[src/rtl/seq_tx101.sv]
// -----------------------------------------------------------------------------
// seq_tx101 -- framed serial transmitter (Moore FSM)
//
// Sends one frame per accepted request on a single serial line:
//   preamble 1,0,1 -> DATA_W payload bits MSB first -> [even parity] -> gap 0
// A request (Start) is accepted only while Ready is high. The payload is
// latched on the accepting edge and held for the whole frame.
//
// Optional feature macro: SEQ_TX101_PARITY_EN
//   defined   : one PAR cycle carrying even parity of the payload follows DATA
//   undefined : DATA goes straight to GAP; no parity state or logic is built
//
// Parameters
//   DATA_W  payload bits per frame (2..32)
//
// Ports
//   Clk    in   sole clock, rising edge
//   Rst    in   synchronous active-high reset, wins over Start
//   Start  in   frame request, sampled only while Ready=1
//   Data   in   payload, captured on the accepting edge
//   Ready  out  high only in IDLE
//   Busy   out  high from the first preamble bit through GAP
//   Done   out  one-cycle pulse during GAP
//   Dout   out  serial line, idles at 0
//
// All outputs are flops computed from the next state, so they carry the value
// belonging to the state being entered, with no path from Start/Data.
// -----------------------------------------------------------------------------
module seq_tx101 #(
    parameter int DATA_W = 8
) (
    input  logic              Clk,
    input  logic              Rst,
    input  logic              Start,
    input  logic [DATA_W-1:0] Data,
    output logic              Ready,
    output logic              Busy,
    output logic              Done,
    output logic              Dout
);

    localparam int CNT_W = (DATA_W > 1) ? $clog2(DATA_W) : 1;

`ifdef SEQ_TX101_PARITY_EN
    typedef enum logic [2:0] {
        S_IDLE = 3'd0,
        S_PRE1 = 3'd1,
        S_PRE0 = 3'd2,
        S_PRE2 = 3'd3,
        S_DATA = 3'd4,
        S_GAP  = 3'd5,
        S_PAR  = 3'd6
    } state_t;
`else
    typedef enum logic [2:0] {
        S_IDLE = 3'd0,
        S_PRE1 = 3'd1,
        S_PRE0 = 3'd2,
        S_PRE2 = 3'd3,
        S_DATA = 3'd4,
        S_GAP  = 3'd5
    } state_t;
`endif

    state_t             state_q, state_d;
    logic [DATA_W-1:0]  shreg_q, shreg_d;
    logic [CNT_W-1:0]   cnt_q,   cnt_d;
    logic               ready_q, ready_d;
    logic               busy_q,  busy_d;
    logic               done_q,  done_d;
    logic               dout_q,  dout_d;
`ifdef SEQ_TX101_PARITY_EN
    logic               par_q,   par_d;
`endif

    // Next-state and next-datapath logic
    always_comb begin
        state_d = state_q;
        shreg_d = shreg_q;
        cnt_d   = cnt_q;
`ifdef SEQ_TX101_PARITY_EN
        par_d   = par_q;
`endif
        case (state_q)
            S_IDLE: begin
                if (Start) begin
                    state_d = S_PRE1;
                    shreg_d = Data;
                    cnt_d   = CNT_W'(DATA_W - 1);
`ifdef SEQ_TX101_PARITY_EN
                    par_d   = ^Data;
`endif
                end
            end
            S_PRE1: state_d = S_PRE0;
            S_PRE0: state_d = S_PRE2;
            S_PRE2: state_d = S_DATA;
            S_DATA: begin
                // The MSB on the line this cycle is consumed; the shift on the
                // final bit is harmless since the register is reloaded before use.
                shreg_d = shreg_q << 1;
                if (cnt_q == '0) begin
`ifdef SEQ_TX101_PARITY_EN
                    state_d = S_PAR;
`else
                    state_d = S_GAP;
`endif
                end else begin
                    cnt_d = cnt_q - CNT_W'(1);
                end
            end
`ifdef SEQ_TX101_PARITY_EN
            S_PAR:  state_d = S_GAP;
`endif
            S_GAP:  state_d = S_IDLE;
            // Any unused encoding recovers to IDLE on the next edge.
            default: state_d = S_IDLE;
        endcase
    end

    // Registered outputs derived from the state being entered
    always_comb begin
        ready_d = (state_d == S_IDLE);
        busy_d  = (state_d != S_IDLE);
        done_d  = (state_d == S_GAP);
        dout_d  = 1'b0;
        case (state_d)
            S_PRE1: dout_d = 1'b1;
            S_PRE2: dout_d = 1'b1;
            S_DATA: dout_d = shreg_d[DATA_W-1];
`ifdef SEQ_TX101_PARITY_EN
            S_PAR:  dout_d = par_d;
`endif
            default: dout_d = 1'b0;
        endcase
    end

    always_ff @(posedge Clk) begin
        if (Rst) begin
            state_q <= S_IDLE;
            shreg_q <= '0;
            cnt_q   <= '0;
`ifdef SEQ_TX101_PARITY_EN
            par_q   <= 1'b0;
`endif
            ready_q <= 1'b1;
            busy_q  <= 1'b0;
            done_q  <= 1'b0;
            dout_q  <= 1'b0;
        end else begin
            state_q <= state_d;
            shreg_q <= shreg_d;
            cnt_q   <= cnt_d;
`ifdef SEQ_TX101_PARITY_EN
            par_q   <= par_d;
`endif
            ready_q <= ready_d;
            busy_q  <= busy_d;
            done_q  <= done_d;
            dout_q  <= dout_d;
        end
    end

    assign Ready = ready_q;
    assign Busy  = busy_q;
    assign Done  = done_q;
    assign Dout  = dout_q;

endmodule

[config.mk]
export PLATFORM = ihp-sg13g2
export DESIGN_NAME = seq_tx101
export DESIGN_NICKNAME = d
export VERILOG_FILES = /design/src/rtl/seq_tx101.sv
export SDC_FILE = /design/constraint.sdc
export NUM_CORES = 1
export LEC_CHECK = 0
export ABC_AREA = 1
export BUFFER_PORTS_ARGS = -buffer_cell sg13g2_buf_2
export CAP_MARGIN = 20
export CORE_AREA = 22 22 85 88
export CTS_CLUSTER_DIAMETER = 200
export CTS_CLUSTER_SIZE = 6
export DETAILED_ROUTE_END_ITERATION = 10
export DIE_AREA = 0 0 107 110
export GPL_TIMING_DRIVEN = 0
export PLACE_DENSITY = 0.66
export SETUP_SLACK_MARGIN = 0.5
export SYNTH_ARGS = -nofsm -noshare
export SYNTH_HDL_FRONTEND = slang
export SYNTH_SLANG_ARGS = --single-unit
[constraint.sdc]
create_clock -name Clk -period 0.9 [get_ports Clk]
set_clock_uncertainty 0.2 [all_clocks]
set_input_delay 0.045 -clock Clk [delete_from_list [all_inputs] [get_ports Clk]]
set_output_delay 0.045 -clock Clk [all_outputs]
set_load 0.05 [all_outputs]
==> results of run 1 <==
-- final cells by class --
class                           instances  area, um2  area share
Clock inverter                          2      10.89    0.005146
Tie cell                               18      130.6     0.06175
Sequential cell                        18      894.5      0.4228
Clock buffer                            6      52.62     0.02487
Multi-Input combinational cell         54      517.1      0.2444
Timing Repair Buffer                   37      440.9      0.2084
Buffer                                  2      16.33    0.007719
Inverter                                8      52.62     0.02487
-- logic make-up (layout without fill, tap and decap cells) --
family          count (synthesis)  after routing  share of synthesized area
buf+inv                        10             55                    0.04518
compound gates                 23             23                     0.1567
simple gates                   31             31                     0.1832
other cells                     1             18                   0.005020
flops                          18             18                     0.6099
-- power by group --
part,switching (W),total (W),internal (W)
Clock,0.000179,0.000308,0.000129
Sequential,0.0000309,0.00120,0.00117
Combinational,0.000149,0.000280,0.000131
Total,0.000359,0.00179,0.00143
-- how the worst max path moves through the flow --
| stage | start | to | slack, ns |
|---|---|---|---|
| floorplan | state_q[2]$_SDFF_PP0_ | cnt_q[0]$_SDFFE_PP0P_ | -0.13 |
| global route | state_q[2]$_SDFF_PP0_ | cnt_q[0]$_SDFFE_PP0P_ | -0.24 |
| detailed placement | state_q[2]$_SDFF_PP0_ | cnt_q[0]$_SDFFE_PP0P_ | -0.27 |
| finish | state_q[2]$_SDFF_PP0_ | cnt_q[0]$_SDFFE_PP0P_ | -0.20 |
| global placement | state_q[1]$_SDFF_PP0_ | shreg_q[5]$_SDFFE_PP0P_ | -0.26 |
| CTS | state_q[0]$_SDFF_PP0_ | shreg_q[5]$_SDFFE_PP0P_ | -0.15 |
-- state kept, by name (all words and copies together), names as in the netlist --
| register | flops |
|---|---|
| shreg_q | 8 |
| cnt_q | 3 |
| state_q | 3 |
| Busy | 1 |
| Done | 1 |
| Dout | 1 |
| Ready | 1 |
-- timing repair --
item | 4_1_cts | 5_1_grt
setup endpoints to repair | 22 | 22
gates resized for setup | 17 | 13
hold endpoints to repair | 15 | 14
pin swaps | 10 | 10
setup buffers | 16 | 5
-- synth_stat cells --
cell / number
nand3_1: 6
nand3b_1: 1
inv_1: 7
dfrbpq_1: 18
inv_4: 1
a22oi_1: 7
nor3_2: 1
nor3_1: 1
a221oi_1: 1
and2_1: 1
nand2_1: 15
nand2_2: 1
buf_2: 1
tiehi: 1
nor2_2: 1
a21oi_1: 10
nand4_1: 1
nor2_1: 3
o21ai_1: 5
buf_1: 1
-- critical path, stage by stage, from the launching register on --
cell and delay, ns:
dfrbpq_2 0.22, inv_4 0.04, nor3_2 0.13, buf_8 0.12
nand2_2 0.07, buf_2 0.10, nand3_1 0.05, a21oi_1 0.06
-- placed cells by master (no fill, tap or decap) --
cell type	n
nor3_1	1
dfrbpq_1	11
and2_1	1
a21oi_1	10
nand3_1	6
nand4_1	1
dfrbpq_2	7
tiehi	18
a22oi_1	7
nand3b_1	1
inv_4	1
buf_8	9
nand2_1	10
a221oi_1	1
buf_2	20
inv_1	7
inv_2	2
nor2_1	1
buf_1	16
nor3_2	1
nand2_2	6
nor2_2	3
o21ai_1	5
-- per-stage QoR --
step	setup slack [ns]	utilization	setup TNS, ns	total power (W)	cells
finish	-0.1986	0.5236	-2.683	0.001791	145
global route	-0.2431	0.5236	-3.476	0.001861	145
CTS	-0.1454	0.5011	-1.690	0.001776	140
detailed placement	-0.2721	0.4266	-3.658	0.001401	116
global placement	-0.2643	0.4230	-3.623	0.001394	114
floorplan	-0.1259	-	-1.315	0.001339	100
-- layer usage --
layer   global-route usage  vias up  routed length [um]
Metal1                   -      406                   -
Metal2             0.09518      343                1657
Metal3             0.05382       15                1221
Metal4                   0        0                  70
Metal5                   0        -                   0
==> results.txt, run 1 <==
The run finished, with violations left. The checks that failed: hold timing, setup timing. The via count of the first global-routing pass was 751. The worst vdd rail ir drop is roughly 6500 uV. TritonCTS built the clock tree.

The routed layout has 764 vias. The total of buffers placed on input and output ports is 14. The die width came out at approximately 110 um. The first detailed-routing pass ran for 4 iterations. The final critical delay including setup and external delays came out at ~1.1 ns. The minimum setup slack among reg-to-reg paths came out at -0.20 ns. The finished cells cover between 0.002 and 0.0025 mm2. The worst hold-check slack is -0.1750 ns. 0 antenna diodes ended up in the layout. STA classifies the critical path endpoint as a flip-flop. The share of layout cells above drive strength 1 is 0.3379.

The startpoint identified for the worst register-to-register timing path is state_q[2]$_SDFF_PP0_. After synthesis, the netlist uses 20 different library cells. The all-layer global routing usage came out at 0.03612. The critical path startpoint category is a flip-flop. The final count of pins violating max slew came out at 0. The detailed placement HPWL came out at approximately 1900 um. The placeable core area is 0.004041 mm2. The total power divided by cell area came out at 846.8 mW/mm2.

Counting along the longest clock path gives a buffer depth of 2. The sum of routed wire length over all layers came out at a little under 3000 um. The number of endpoints failing setup at the final stage is 18. The combined area of all synthesized cells came out at about 0.0014 mm2.

The number of top-level pins is 15. The starting density of the core is 0.3579. The clock latency on the worst-skew pair came out at about 0.20 ns.

The number of sinks handled by clock tree synthesis is 18. The maximum net fanout on the critical path came out at 4. The first global-routing pass estimated approximately 4400 um of wire. Once detail routing completed, the nets flagged for antenna violations numbered 0. At the pin with the least slew margin, the transition time is 0.1544 ns. The register clock-pin slew on the reported worst setup and hold paths came out at about 0.06 ns. After synthesis the netlist holds a flip-flop and latch count of 18. In this run the static leakage power is ~140 nW.

After synthesis, the mean cell area works out to approximately 17 um2. The endpoint identified for the worst register-to-register timing path is cnt_q[0]$_SDFFE_PP0P_. The number of max-fanout violations in the final report came out at 0. The total number of tap cells came out at 0. The final global-route overflow total is 0. The setup path with the least slack is of type flip-flop to flip-flop.

The endpoint arrival time on the critical path came out at 0.98 ns. Counting cells, the worst reg-to-reg path comes to 7. The area added between synthesis and finish came out at 46.30%. The number of maximum-capacitance constraint violations is 0. The final hold violation count came to 14.

Setup repair after global routing could not meet its margin everywhere. The final clock period utilization by the worst path is 1.221. The number of antenna violations at the first check in global routing came out at 0. After detailed routing, the number of vias per cell comes to roughly 5.3.

The tightest min-delay check is of the input port to flip-flop type. The floorplan has 17 rows. Of all cell types, the one taking the most synthesized area is dfrbpq_1. The total die area is 0.01177 mm2. Yosys attributes the largest share of cell area to dfrbpq_1, nand2_1, a21oi_1.

The number of filler instances in the final layout is between 200 and 250. The number of clock buffers inserted by TritonCTS is 5. The H-tree level count is 2. Dividing the detail-routed wire length by the instance count gives slightly above 20 um. The root buffer cell chosen for the clock tree is buf_2. The final RePlAce weighted congestion came out at roughly 0.49. STA puts the critical path data required time at about 0.8 ns. The synthesized instance count is 83. Setup slack on the critical path of the routed design comes to -0.1986 ns.

The post-layout net count came out at about 160. The starting DRC count in detailed routing is between 40 and 50. The fraction of the yosys area taken by sequential cells came out at 0.6099. The relative max-transition margin came out at 0.9384. The end point of the most critical hold path is shreg_q[6]$_SDFFE_PP0P_.

The y dimension of the die came out at ~110 um. The worst hold path begins at Data[6]. The share of synthesized area in the top cell type comes to 0.6099. The count of yosys warnings during synthesis is 1.

The hold path depth came out at 3. The timing-limited maximum frequency came out at around 910 MHz. The pin count of the biggest net entering global routing came out at 9. The standard cell area after detailed placement came out at 0.001724 mm2. The total DRC errors in the routed layout came out at 0.
Note: power is estimated with default switching activity, not from simulation.
==> run 2: changes to the inputs <==
REMOVE_ABC_BUFFERS = 1   (was not set)
==> run 2 against run 1 <==
The run still ends with hold timing, setup timing unresolved. Cell area decreased by 4.6%. Total power decreased by 3.1%. Non-clock buffer count decreased by 5. Core utilization decreased by 2.4 points. Setup slack improved by 0.016 ns. Die area unchanged. Worst hold slack improved by 0.0020 ns. Critical path type unchanged. Critical endpoint is now shreg_q[6]$_SDFFE_PP0P_.
==> results.txt, run 2 (synthesis gave the netlist of run 1 again) <==
The required time of the worst setup path came out at 0.76 ns (-0.02 ns). The count of nets left with antenna violations after detail routing came to 0 (unchanged). The area added between synthesis and finish came out at 39.52%. The share of layout cells above drive strength 1 was 0.2950 (-0.04297). The number of flip-flops under the largest register name came to 8 (unchanged). The flow ran to the end, but the final reports show violations.

The total number of tap cells is 0 (unchanged). The transition time of the tightest slew-check pin came to 0.1838 ns (+0.02943 ns). The worst vdd rail ir drop is 7311 uV (+12%). The total DRC errors in the routed layout came to 0 (unchanged). The number of filler instances in the final layout came to 243 (+9.5%). The minimum setup slack among reg-to-reg paths came out at -0.18 ns (+0.02 ns). The number of top-level pins came out at 15 (unchanged). The post-route worst setup slack came out at -0.1826 ns (+0.01595 ns). The standard cell area after detailed placement came out at 0.001702 mm2 (-1.3%). The Metal2 capacity usage during global routing came to 0.08088 (-0.01430). The y dimension of the die came out at 110 um (unchanged). The number of antenna violations at the first check in global routing came to 0 (unchanged).

The die width came out at 107 um (unchanged). The sum of routed wire length over all layers came out at 2631 um (-11%). The total die area came out at 0.01177 mm2 (unchanged). The maximum buffer depth of the clock tree is 2 (unchanged).

The relative max-transition margin came to 0.9267 (-0.01174). The number of endpoints failing setup at the final stage came out at 16 (-2). STA classifies the critical path startpoint as a flip-flop. The number of maximum-capacitance constraint violations is 0 (unchanged). In this run the clock root is driven by a buf_2.

The final hold violation count came out at 15 (+1). The final count of pins violating max slew was 0 (unchanged). The starting density of the core came out at 0.3579 (unchanged). The endpoint arrival time on the critical path was 0.95 ns (-0.03 ns).

The total of buffers placed on input and output ports came out at 14 (unchanged). The placeable core area came to 0.004041 mm2 (unchanged). The H-tree level count came to 2 (unchanged).

The detailed-routed wire length on Metal4 was 141 um (+100%). The total number of vias is 711 (-6.9%). The highest-utilization routing layer at the global route stage is Metal2. The all-layer global routing usage was 0.03415 (-0.001977). The timing-limited maximum frequency came out at 923.7 MHz (+1.5%). The final critical delay including setup and external delays is 1.083 ns (-0.01595 ns). The Metal3 routed wirelength is 1236 um (+1.2%). The register clock-pin slew on the reported worst setup and hold paths was 0.06 ns (about the same).

The largest registers in the layout are shreg_q (8), cnt_q (3), state_q (3). The finished layout cell area came to 0.002018 mm2 (-4.6%). The detailed-routing iteration count for the pre-antenna-repair pass came out at 4 (unchanged).

The checks that failed: hold timing, setup timing. The number of placement rows came out at 17 (unchanged). The Metal2 routed wirelength after detailed routing came to 1253 um (-24%).

The count of antenna diodes in the layout came to 0 (unchanged). The Metal4 routing resource usage after global routing came out at 0 (unchanged). The via-per-instance ratio came out at 5.115 (-2.9%). The share of the core filled with cells in the final layout came out at 0.4993 (-0.02425).

The global-route wire length before repair is 4140 um (-5.6%). The worst hold-check path type is input port to flip-flop. The starting DRC count in detailed routing came out at 20 (-59%).

The per-cell routed wire length is 18.93 um (-6.9%). The number of clock buffers inserted by TritonCTS is 5 (unchanged). The worst hold-check slack is -0.1730 ns (+0.001957 ns).

The largest register by flop count is shreg_q. The final clock period utilization by the worst path is 1.203 (-0.01772). Setup repair after global routing could not meet its margin everywhere.

The detailed placement HPWL is 1865 um (-0.81%). The number of sinks handled by clock tree synthesis was 18 (unchanged). The total power divided by cell area is 860.3 mW/mm2 (+1.6%). TritonCTS built the clock tree. By startpoint and endpoint, the worst setup path is classified as flip-flop to flip-flop. In the layout the commonest cells are tiehi, buf_2, buf_1. The final global-route overflow total is 0 (unchanged). The number of max-fanout violations in the final report came out at 0 (unchanged). The final RePlAce weighted congestion is 0.5269 (+7.3%). The via count of the first global-routing pass is 729 (-2.9%). The maximum net fanout on the critical path came to 7 (+3). The worst setup path is captured at a flip-flop.

The global-route track usage on Metal3 came out at 0.05796 (+0.004140). The pin count of the biggest net entering global routing is 9 (unchanged). The worst-case setup slack after placement is -0.2888 ns (-0.01666 ns). The post-layout net count came out at 150 (-3.2%). The static leakage came to 136.4 nW (+0.50%). The final setup TNS is -2.522 ns (+0.1616 ns). The clock latency on the worst-skew pair came to 0.19 ns (about the same).
## run 2: cell types whose count changed in the layout (fill, tap and decap cells not counted), moves of 2 or more
cell	before	now
dfrbpq_1	11	14
buf_2	20	18
dfrbpq_2	7	4
buf_8	9	6
## run 2: path summary, 6_finish.rpt
| path | start | to | cells past startpoint |
|---|---|---|---|
| worst max-delay path | state_q[2]$_SDFF_PP0_ | shreg_q[6]$_SDFFE_PP0P_ | 6 |
| worst min-delay path | Data[2] | shreg_q[2]$_SDFFE_PP0P_ | 3 |
| worst max register to register | state_q[2]$_SDFF_PP0_ | shreg_q[6]$_SDFFE_PP0P_ | 6 |
| worst min register to register | state_q[1]$_SDFF_PP0_ | state_q[1]$_SDFF_PP0_ | 1 |
## run 2: routing by layer
layer   share of wire  vias to the layer above
Metal1              -                      396
Metal2           0.48                      297
Metal3           0.47                       18
Metal4          0.054                        0
Metal5              0                        -
## run 2: stage by stage
stage,hold WS [ns],cells,total power (W)
after detailed placement,0.03251,115,0.001389
after CTS,-0.1775,135,0.001734
after global routing,-0.1876,139,0.001809
final,-0.1730,139,0.001736
after floorplan,-0.1023,98,0.001324
after global placement,0.02637,112,0.001380
## run 2: cell type report
type                    count  area [um2]  area share
clock buffers               5       45.36     0.02248
clock inverters             2       10.89    0.005396
inverters                   8       50.80     0.02518
multi-input cells          54       522.5      0.2590
flip-flops and latches     18       889.1      0.4406
tie cells                  18       130.6     0.06475
repair buffers             34       368.3      0.1826
## run 2: repair_timing
item / 4_1_cts / 5_1_grt
endpoints found under the setup margin: 22 / 22
setup buffers: 13 / 4
resized for setup: 21 / 6
hold endpoints to repair: 15 / 13
pin swaps: 5 / 3
## run 2: worst max-delay path, cell delays in order (launching register included)
cell and delay (ns):
dfrbpq_2 0.22, inv_4 0.03, buf_1 0.07, nand3_1 0.15
inv_2 0.13, nand2_1 0.07, a21oi_1 0.08
## run 2: report_power, final
group | internal [W] | total, W | switching [W]
registers | 0.00117 | 0.00120 | 0.0000287
clock network | 0.000117 | 0.000286 | 0.000169
logic | 0.000110 | 0.000252 | 0.000141
==> run 3: changes to the inputs <==
CTS_BUF_LIST = sg13g2_buf_16   (was not set)
PLACE_DENSITY = 0.64   (was 0.66)
clock period = 1.37 ns   (was 0.9 ns; I/O delays follow)
==> run 3 against run 2 <==
The run ends with hold timing unresolved. Sequential share of layout area down 5.5 points. Flip-flop and latch count is the same. Die area is the same. Core utilization up 7.0 points. Clock power is 150% higher. Via count up 7.5%. Clock-buffer cell count is the same. Wire length rose by 9.6%. Sequential power down 34%. Combinational power shrank 33%. Critical endpoint is now shreg_q[1]$_SDFFE_PP0P_.
==> results.txt, run 3 (synthesis gave the netlist of run 1 again) <==
The flow ran to the end, but the final reports show violations. The final reports fail on hold timing. The via count of the first global-routing pass is 739 (+1.4%). The Metal2 routed wirelength after detailed routing came out at 1603 um (+28%). The final clock period utilization by the worst path is 0.7876 (-0.4153).

The maximum buffer depth of the clock tree is 2 (unchanged). The number of clock buffers inserted by TritonCTS was 5 (unchanged). The Metal3 routed wirelength is 1230 um (-0.49%).

The class of the most critical setup path is flip-flop to flip-flop. The register clock-pin slew on the reported worst setup and hold paths is 0.02 ns (-0.04 ns). The final hold violation count came to 4 (-11).

The die width came out at 107 um (unchanged). The timing-limited maximum frequency is 926.8 MHz (+0.34%). The global-route wire length before repair is 4514 um (+9.0%). The worst vdd rail ir drop came to 3165 uV (-57%).

The most critical setup path has its endpoint at shreg_q[1]$_SDFFE_PP0P_. The critical path startpoint category is a flip-flop. The y dimension of the die is 110 um (unchanged). The placeable core area is 0.004041 mm2 (unchanged). The critical path buffer and inverter count came to 2 (-1). The final count of pins violating max slew is 0 (unchanged).

The count of antenna diodes in the layout is 0 (unchanged). The number of antenna violations at the first check in global routing came out at 0 (unchanged). The detailed-routed wire length on Metal4 is 48 um (-66%).

The critical path goes through buf_8 -> o21ai_1 -> buf_2 -> a22oi_1 -> a21oi_1. The final RePlAce weighted congestion is 0.5060 (-4.0%). The highest cell delay on the worst timing path is 0.20 ns (-0.02 ns). The total DRC errors in the routed layout came out at 0 (unchanged). The kind of end point of the critical path is a flip-flop.

The root cell of the clock tree is buf_16. The share of layout cells above drive strength 1 was 0.3219 (+0.02695). The number of top-level pins is 15 (unchanged).

The number of max-fanout violations in the final report is 0 (unchanged). Tracing the worst setup path back leads to its startpoint at state_q[2]$_SDFF_PP0_. The per-cell routed wire length is 19.75 um (+4.3%). The number of filler instances in the final layout is 216 (-11%). The via-per-instance ratio was 5.233 (+2.3%). From synthesis to final layout, the design area changed by 59.22%.

The startpoint identified for the worst register-to-register timing path is state_q[2]$_SDFF_PP0_. The startpoint identified for the worst hold timing path is Rst. The H-tree level count is 2 (unchanged). The number of endpoints failing setup at the final stage was 0 (-16).

The maximum net fanout on the critical path is 6 (-1). In this run, post-CTS hold repair placed 7 buffers. The total die area is 0.01177 mm2 (unchanged). The detailed placement HPWL came out at 1874 um (+0.47%). The highest-delay cell along the critical path is dfrbpq_2. The number of placement rows came out at 17 (unchanged). The starting density of the core came out at 0.3579 (unchanged).

The transition time of the tightest slew-check pin is 0.1943 ns (+0.01043 ns). The minimum setup slack among reg-to-reg paths is 0.29 ns (+0.47 ns). The largest registers in the layout are shreg_q (8), cnt_q (3), state_q (3).

The post-layout net count came out at 157 (+4.7%). The final global-route overflow total is 0 (unchanged). The total power of the final layout is 0.001669 W (-3.8%). The final critical delay including setup and external delays is 1.079 ns (-0.003633 ns). The final setup TNS came out at 0 ns (+2.522 ns).

The number of maximum-capacitance constraint violations came out at 0 (unchanged). The path class of the tightest hold or removal check is input port to flip-flop. The count of nets left with antenna violations after detail routing was 0 (unchanged). The total power divided by cell area came to 724.9 mW/mm2 (-16%). The endpoint arrival time on the critical path was 0.88 ns (-0.07 ns).

The kind of cell with the highest combined delay on the critical path is compound AO/OA/AOI/OAI gates. TritonCTS built the clock tree. Setup repair after global routing could not meet its margin everywhere. The clock latency on the worst-skew pair came out at 0.13 ns (-0.06 ns).

The total number of vias came out at 764 (+7.5%). The all-layer global routing usage was 0.03711 (+0.002965). The number of sinks handled by clock tree synthesis is 18 (unchanged).

The sum of routed wire length over all layers is 2883 um (+9.6%). The starting DRC count in detailed routing is 24 (+20%). The worst reg-to-reg path cell count came out at 5 (-1). The library cells used most frequently in the layout, excluding fill and tap cells, are tiehi, buf_2, dfrbpq_1. The required time of the worst setup path was 1.17 ns (+0.41 ns). The count of cell instances traversed by the critical path is 5 (-1). The relative max-transition margin is 0.9225 (-0.004158).

The number of flip-flops under the largest register name is 8 (unchanged). The detailed-routing iteration count for the pre-antenna-repair pass came out at 3 (-1). In this run the critical register-to-register path is captured at shreg_q[1]$_SDFFE_PP0P_. The largest register by flop count is shreg_q. The total number of tap cells came out at 0 (unchanged). The pin count of the biggest net entering global routing came out at 9 (unchanged). The static leakage came to 127.6 nW (-6.4%). The total of buffers placed on input and output ports is 14 (unchanged).

The hold path depth is 3 (unchanged). The worst hold-check slack came out at -0.02934 ns (+0.1437 ns).
==> run 3: changes by cell type in the layout (fill, tap and decap cells not counted), sizes merged <==
cell	previous run	this run
dlygate4sd3	0	7
==> run 3: through the flow <==
stage | util | instances | instance area [um2] | hold slack [ns] | worst slack (ns)
final | 0.5698 | 146 | 2302 | -0.02934 | 0.2910
after global routing | 0.5698 | 146 | 2302 | -0.02278 | 0.2288
after CTS | 0.5474 | 142 | 2212 | -0.04024 | 0.3122
after detailed placement | 0.4212 | 115 | 1702 | 0.05183 | 0.1440
after global placement | 0.4158 | 112 | 1680 | 0.05002 | 0.2004
after floorplan | - | 98 | 1553 | -0.07878 | 0.3422
==> run 3: power by group <==
part | internal [W] | switching, W
Clock | 0.000534 | 0.000174
Sequential | 0.000774 | 0.0000180
Combinational | 0.0000726 | 0.0000966
==> run 3: repair_timing <==
action / CTS / global route
pin swaps: 9 / 12
setup buffers: 13 / 4
hold endpoints to repair: 7 / 4
endpoints found under the setup margin: 17 / 18
cloned: 0 / 0
resized for setup: 12 / 12
==> run 3: worst min-delay path by stage <==
stage | end | slack (ns)
floorplan | cnt_q[0]$_SDFFE_PP0P_ | -0.08
global placement | shreg_q[3]$_SDFFE_PP0P_ | 0.05
detailed placement | shreg_q[3]$_SDFFE_PP0P_ | 0.05
CTS | shreg_q[6]$_SDFFE_PP0P_ | -0.04
global route | shreg_q[6]$_SDFFE_PP0P_ | -0.02
finish | shreg_q[6]$_SDFFE_PP0P_ | -0.03
==> run 3: worst min-delay path, cell delays in order <==
cell	delay, ns
buf_2	0.06
buf_1	0.10
a21oi_1	0.04
==> run 3: routing by layer <==
layer	vias to the layer above	track usage	share of wire
Metal1	411	-	-
Metal3	12	0.05860	0.43
Metal2	341	0.09355	0.56
Metal4	0	0	0.017
Metal5	-	0	0
==> run 3: final cells by class <==
type | instances | area [um2] | share of cell area
clock buffers | 5 | 226.8 | 0.09850
multi-input cells | 54 | 535.2 | 0.2325
clock inverters | 2 | 10.89 | 0.004728
repair buffers | 41 | 459.0 | 0.1994
flip-flops and latches | 18 | 887.2 | 0.3853
tie cells | 18 | 130.6 | 0.05674
inverters | 8 | 52.62 | 0.02285
